[src/rtl/ball_pkg.sv]
// Shared definitions for the ball datapath: FSM state type and playfield geometry.
// Pure declarations; no logic, no latency.
// Geometry defaults are shared with ball_pos and the renderer so all agree on the playfield.
package ball_pkg;

    typedef enum logic [1:0] {
        IDLE = 2'd0,
        MOVE = 2'd1,
        LOST = 2'd2
    } ball_state_t;

    localparam int unsigned SCREEN_W  = 160;
    localparam int unsigned SCREEN_H  = 120;
    localparam int unsigned BALL_SIZE = 2;
    localparam int unsigned PADDLE_Y  = 112;
    localparam int unsigned PADDLE_W  = 16;
    localparam int unsigned SPEED_DIV = 500000;

    // Zero-extend a 10-bit coordinate so sums near 1023 cannot wrap.
    function automatic logic [10:0] ext11(input logic [9:0] v);
        return {1'b0, v};
    endfunction

endpackage

[src/rtl/tick_gen.sv]
// Free-running divider: counts 0..DIV-1 while enabled, pulses tc_o on the last count.
// tc_o is combinational from the count register (same cycle as the terminal count).
// No backpressure; clr_i holds the count at zero.
module tick_gen #(
    parameter int unsigned DIV = 4
) (
    input  logic clk,
    input  logic resetn,
    input  logic clr_i,
    input  logic en_i,
    output logic tc_o
);

    localparam int unsigned CW = (DIV > 1) ? $clog2(DIV) : 1;
    localparam logic [CW-1:0] LAST = CW'(DIV - 1);

    logic [CW-1:0] cnt_q;

    // Count while enabled, wrap at the terminal value, hold at zero when cleared.
    always_ff @(posedge clk) begin
        if (!resetn || clr_i) begin
            cnt_q <= '0;
        end else if (en_i) begin
            cnt_q <= (cnt_q == LAST) ? '0 : cnt_q + CW'(1);
        end
    end

    assign tc_o = en_i && (cnt_q == LAST);

endmodule

[src/rtl/ball_dir_ctrl.sv]
// Ball direction control: wall/paddle/brick bounces, bottom loss detection, step enable.
// Direction updated in the terminal-count cycle (A); move_en pulses one cycle later (A+1).
// No backpressure; brick_hit is latched sticky and consumed at the next cycle A.
module ball_dir_ctrl
    import ball_pkg::*;
#(
    parameter int unsigned SCREEN_W  = ball_pkg::SCREEN_W,
    parameter int unsigned SCREEN_H  = ball_pkg::SCREEN_H,
    parameter int unsigned BALL_SIZE = ball_pkg::BALL_SIZE,
    parameter int unsigned PADDLE_Y  = ball_pkg::PADDLE_Y,
    parameter int unsigned PADDLE_W  = ball_pkg::PADDLE_W,
    parameter int unsigned SPEED_DIV = ball_pkg::SPEED_DIV
) (
    input  logic       clk,
    input  logic       resetn,
    input  logic       launch,
    input  logic       brick_hit,
    input  logic [9:0] paddle_x,
    input  logic [9:0] x,
    input  logic [9:0] y,
    output logic       move_en,
    output logic       x_du,
    output logic       y_du,
    output logic       ball_lost,
    output logic       in_play
);

    localparam logic [10:0] RIGHT_LIM = 11'(SCREEN_W - BALL_SIZE);
    localparam logic [10:0] BOT_LIM   = 11'(SCREEN_H - BALL_SIZE);
    localparam logic [10:0] BS11      = 11'(BALL_SIZE);
    localparam logic [10:0] PY11      = 11'(PADDLE_Y);
    localparam logic [10:0] PW11      = 11'(PADDLE_W);

    ball_state_t state_q;
    logic        x_du_q, y_du_q;
    logic        x_du_d, y_du_d;
    logic        move_en_q, ball_lost_q, in_play_q;
    logic        brick_q;
    logic        tick_a;
    logic        bottom;
    logic        hit_paddle;

    logic [10:0] x11, y11, px11;
    assign x11  = ext11(x);
    assign y11  = ext11(y);
    assign px11 = ext11(paddle_x);

    // Divider only runs in MOVE; held at zero elsewhere so launch restarts it cleanly.
    tick_gen #(
        .DIV (SPEED_DIV)
    ) u_tick (
        .clk    (clk),
        .resetn (resetn),
        .clr_i  (state_q != MOVE),
        .en_i   (state_q == MOVE),
        .tc_o   (tick_a)
    );

    // Collision evaluation on the current position; results only used in cycle A.
    always_comb begin
        logic hit_left, hit_right, hit_top, brick_eff;
        hit_left   = (x11 == 11'd0) && !x_du_q;
        hit_right  = (x11 >= RIGHT_LIM) && x_du_q;
        hit_top    = (y11 == 11'd0) && !y_du_q;
        hit_paddle = y_du_q && ((y11 + BS11) == PY11)
                     && ((x11 + BS11) > px11) && (x11 < (px11 + PW11));
        // A brick pulse arriving in cycle A itself still counts.
        brick_eff  = brick_q || brick_hit;
        bottom     = y_du_q && (y11 >= BOT_LIM);

        x_du_d = x_du_q;
        if (hit_left) begin
            x_du_d = 1'b1;
        end else if (hit_right) begin
            x_du_d = 1'b0;
        end

        // Paddle wins over brick; top wall already points down so a brick flip agrees.
        y_du_d = y_du_q;
        if (hit_top) begin
            y_du_d = 1'b1;
        end else if (hit_paddle) begin
            y_du_d = 1'b0;
        end else if (brick_eff) begin
            y_du_d = ~y_du_q;
        end
    end

    // Game FSM with registered outputs; move_en is the cycle-A tick delayed by one flop.
    always_ff @(posedge clk) begin
        if (!resetn) begin
            state_q     <= IDLE;
            x_du_q      <= 1'b1;
            y_du_q      <= 1'b0;
            move_en_q   <= 1'b0;
            ball_lost_q <= 1'b0;
            in_play_q   <= 1'b0;
            brick_q     <= 1'b0;
        end else begin
            move_en_q   <= 1'b0;
            ball_lost_q <= 1'b0;
            case (state_q)
                IDLE: begin
                    if (launch) begin
                        state_q   <= MOVE;
                        x_du_q    <= 1'b1;
                        y_du_q    <= 1'b0;
                        in_play_q <= 1'b1;
                        brick_q   <= 1'b0;
                    end
                end
                MOVE: begin
                    if (tick_a) begin
                        brick_q <= 1'b0;
                        if (bottom) begin
                            // Ball is gone: hold directions, no step.
                            state_q     <= LOST;
                            in_play_q   <= 1'b0;
                            ball_lost_q <= 1'b1;
                        end else begin
                            x_du_q    <= x_du_d;
                            y_du_q    <= y_du_d;
                            move_en_q <= 1'b1;
                        end
                    end else if (brick_hit) begin
                        brick_q <= 1'b1;
                    end
                end
                LOST: begin
                    state_q <= IDLE;
                end
                default: begin
                    state_q <= IDLE;
                end
            endcase
        end
    end

    assign move_en   = move_en_q;
    assign x_du      = x_du_q;
    assign y_du      = y_du_q;
    assign ball_lost = ball_lost_q;
    assign in_play   = in_play_q;

endmodule

[config.mk]
export PLATFORM = ihp-sg13g2
export DESIGN_NAME = ball_dir_ctrl
export DESIGN_NICKNAME = d
export VERILOG_FILES = /design/src/rtl/ball_pkg.sv /design/src/rtl/tick_gen.sv /design/src/rtl/ball_dir_ctrl.sv
export SDC_FILE = /design/constraint.sdc
export NUM_CORES = 1
export LEC_CHECK = 0
export ABC_AREA = 1
export BUFFER_PORTS_ARGS = -buffer_cell sg13g2_buf_4
export CORE_MARGIN = 22
export CORE_UTILIZATION = 37
export DETAILED_ROUTE_END_ITERATION = 7
export PLACE_DENSITY = 0.61
export SLEW_MARGIN = 20
export SYNTH_ARGS = -nofsm -noshare
export SYNTH_HDL_FRONTEND = slang
export SYNTH_SLANG_ARGS = --single-unit
[constraint.sdc]
create_clock -name clk -period 1.8 [get_ports clk]
set_clock_uncertainty 0.15 [all_clocks]
set_input_delay 0.18 -clock clk [delete_from_list [all_inputs] [get_ports clk]]
set_output_delay 0.18 -clock clk [all_outputs]
set_load 0.005 [all_outputs]
==> metrics.md <==
| Metric | Value |
|---|---|
| Status | `finished, final reports clean` |
| Fin worst setup slack | `0.0686 ns` |
| Vias in the first global route | `1755` |
| Simple-gate share of the synthesized area | `0.392` |
| CTS tree | `done` |
| DR iter-0 viols | `47` |
| Sequential group share of total power | `0.639` |
| Post-DP HPWL | `4990 µm` |
| Setup violators final | `0` |
| Share of cells above drive strength 1 | `0.202` |
| Yosys reg bits | `27` |
| Hold WS | `0.0530 ns` |
| Pwr Total | `1.39 mW` |
| Vias per cell | `5.08` |
| Placer Congestion | `0.516` |
| Post-Syn Instances | `261` |
| Global-route wire length before repair | `9630 µm` |
| Internal power | `1.10 mW` |
| Post-DRT Antenna Nets | `0` |
| YS warnings | `1` |
| VDD IR max | `3.04 mV` |
| P_sw | `0.287 mW` |
| WL final | `5910 µm` |
| GRT Overall Usage | `0.0425` |
| Clock share of power | `0.165` |
| RSZ-0062 raised after global routing | `yes` |
| Crit. End Element | `register` |
| Worst path max stage delay | `0.21 ns` |
| Initial antenna violation count | `0` |
| Max Cap Viol | `0` |
| Die width | `139 µm` |
| Routed WL per cell | `17.3 µm` |
| Clock slew at reported path FFs | `0.05 ns` |
| CP cell instances | `nand2_2, nor2b_2, nand2_2, nor2b_2, nand2_2, nor2b_2, nand2_2, nor2b_2, nand2_2, nor2b_2, nand2_2, nor3_2, nand2_2, nor2_2, nand2_2, nand2_2, nand2b_2, nor2_2` |
| Final period util | `0.962` |
| Cell mode on critical path | `nand2_2` |
| Drc violations | `0` |
| Post-layout util | `0.494` |
| Slew Viols, Final | `0` |
| Worst-margin pin slew | `0.237 ns` |
| Worst Path Required | `1.72 ns` |
| Io pins | `39` |
| Arr. time, crit path | `1.65 ns` |
| Synth unique cells | `27` |
| Largest family of logic cells by synthesized area | `simple AND/OR/NAND/NOR gates` |
| N_taps | `0` |
| Setup crit start | `u_tick.cnt_q[0]` |
| Syn avg cell area | `12.8 µm²` |
| Die Span Y | `139 µm` |
| Setup Crit Path Kind | `register to register` |
| HP Start | `brick_hit` |
| Switching share of power | `0.207` |
| Drt pass-1 iters | `4` |
| CTS buffer count | `5` |
| Clock sinks | `27` |
| Cell area after synthesis | `0.00333 mm²` |
| Most used DFF post-synth | `dfrbpq_1` |
| Vias post-DR | `1732` |
| Hold Fails Final Rpt | `0` |
| Leak Pwr | `285 nW` |
| Dpl ws | `0.0314 ns` |
| Worst skew pair latency | `0.19 ns` |
| FF-to-FF End | `u_tick.cnt_q[18]` |
| RR Startpoint | `u_tick.cnt_q[0]` |
| Antenna cells | `0` |
| Comb pwr share | `0.196` |
| Root Driver | `buf_4` |
| Largest net degree at the start of global routing | `9` |
| CP startpoint kind | `register` |
| Crit path max fanout | `4` |
| Compound-Gate Fraction of Synth Area | `0.0904` |
| WP buf/inv | `0` |
| R2R Setup Slk | `0.07 ns` |
| Max Freq | `0.578 GHz` |
| Register area share after synthesis | `0.397` |
| # H-tree levels | `2` |
| Hold depth | `3` |
| Maximum buffer depth of the clock tree | `2` |
| Area grow syn2layout | `27.2%` |
| Mux cell area share after synthesis | `0` |
| Rows | `24` |
| Worst Hold End | `brick_q` |
| Relative slew margins | `0.906` |
| Max-fanout violation count | `0` |
| Post-synthesis xor/xnor area fraction | `0.0523` |
| FILL cells | `538` |
| Gr ovfl total | `0` |
| Cell family with most CP delay | `simple AND/OR/NAND/NOR gates` |
| PD cells | `328 mW/mm²` |
| Core area | `0.00858 mm²` |
| CP max stage cell | `dfrbpq_2` |
| Reg2reg path depth | `18` |
| Die area | `0.0193 mm²` |
| NumNets Final | `376` |
| Minimum clock period | `1.73 ns` |
| Initial Util | `0.388` |
| Port bufs | `38` |
| Min-delay worst type | `input pin to register` |
per-stage QoR:
stage | setup TNS (ns) | instance area (µm²) | std cells
global route | -0.178 | 4230 | 341
global placement | 0 | 4090 | 327
finish | 0 | 4230 | 341
floorplan | 0 | 3520 | 287
CTS | 0 | 4160 | 333
detailed placement | 0 | 4090 | 327
cell type report:
class	count	area, µm²	area share
clock buffers	5	72.6	0.0171
clock inverters	1	5.44	0.00129
inverters	39	212	0.0501
multi-input cells	193	1790	0.422
flip-flops and latches	27	1330	0.313
tie cells	27	196	0.0463
repair buffers	49	635	0.150
kinds of logic after synthesis:
kind of cell              after synthesis
and+or+nand+nor                       150
buffers and inverters                  40
other                                   1
xor gates and xnor gates               12
AOI/OAI and AO/OA                      31
DFF                                    27
flip-flops by register name (all words and copies together), names as in the netlist:
name          count
ball_lost         1
state_q           2
in_play           1
u_tick.cnt_q     19
y_du              1
x_du              1
brick_q           1
move_en           1
synthesized netlist by cell type (7+ instances only):
library cell,count,area [µm²]
a21oi_1,11,99.8
nor2b_2,7,88.9
nand3_1,7,63.5
inv_1,39,212
nand2_1,37,269
nand2b_1,10,90.7
nand2_2,8,87.1
nor2_1,38,276
nor3_1,24,218
o21ai_1,12,109
xnor2_1,11,160
dfrbpq_1,27,1320
routing by layer:
metal | up-vias | wire (µm) | global-route usage
Metal1 | 996 | - | -
Metal2 | 724 | 3220 | 0.102
Metal3 | 12 | 2630 | 0.0714
Metal4 | 0 | 60 | 0
Metal5 | - | 0 | 0
worst max-delay path by stage:
stage               slack (ns)  cells after the start                to
floorplan                 0.19                     17  u_tick.cnt_q[18]
global placement           0.1                     17  u_tick.cnt_q[18]
detailed placement        0.03                     17  u_tick.cnt_q[18]
CTS                      0.009                     17  u_tick.cnt_q[18]
global route             -0.08                     18  u_tick.cnt_q[18]
finish                    0.07                     18  u_tick.cnt_q[18]
cell usage in the layout, fill, tap and decap left out, drive strengths merged, types with 11 or more instances in the layout:
cell type / synthesis / routed
o21ai: 12 / 12
tiehi: 1 / 27
nor3: 25 / 25
a21oi: 11 / 11
nand2b: 11 / 11
xnor2: 11 / 11
nand2: 45 / 45
nor2: 41 / 41
inv: 39 / 40
dfrbpq: 27 / 27
buf: 1 / 54
what timing repair did:
item | in CTS | in global routing
setup buffers | 0 | 8
setup endpoints to repair | 0 | 4
hold buffers | 0 | 0
resized for setup | 0 | 5
hold endpoints to repair | 0 | 0
worst min-delay path: stages:
cell     delay, ns
buf_4         0.06
a21oi_1       0.08
nor3_1        0.04
power by group through the flow:
stage                     sequential (mW)  combinational (mW)  clock, mW
after floorplan                     0.893               0.157          0
after global placement              0.897               0.271          0
after detailed placement            0.898               0.274          0
after CTS                           0.886               0.275      0.238
after global routing                0.889               0.310      0.251
final                               0.887               0.272      0.229
Note: power is estimated with default switching activity, not from simulation.
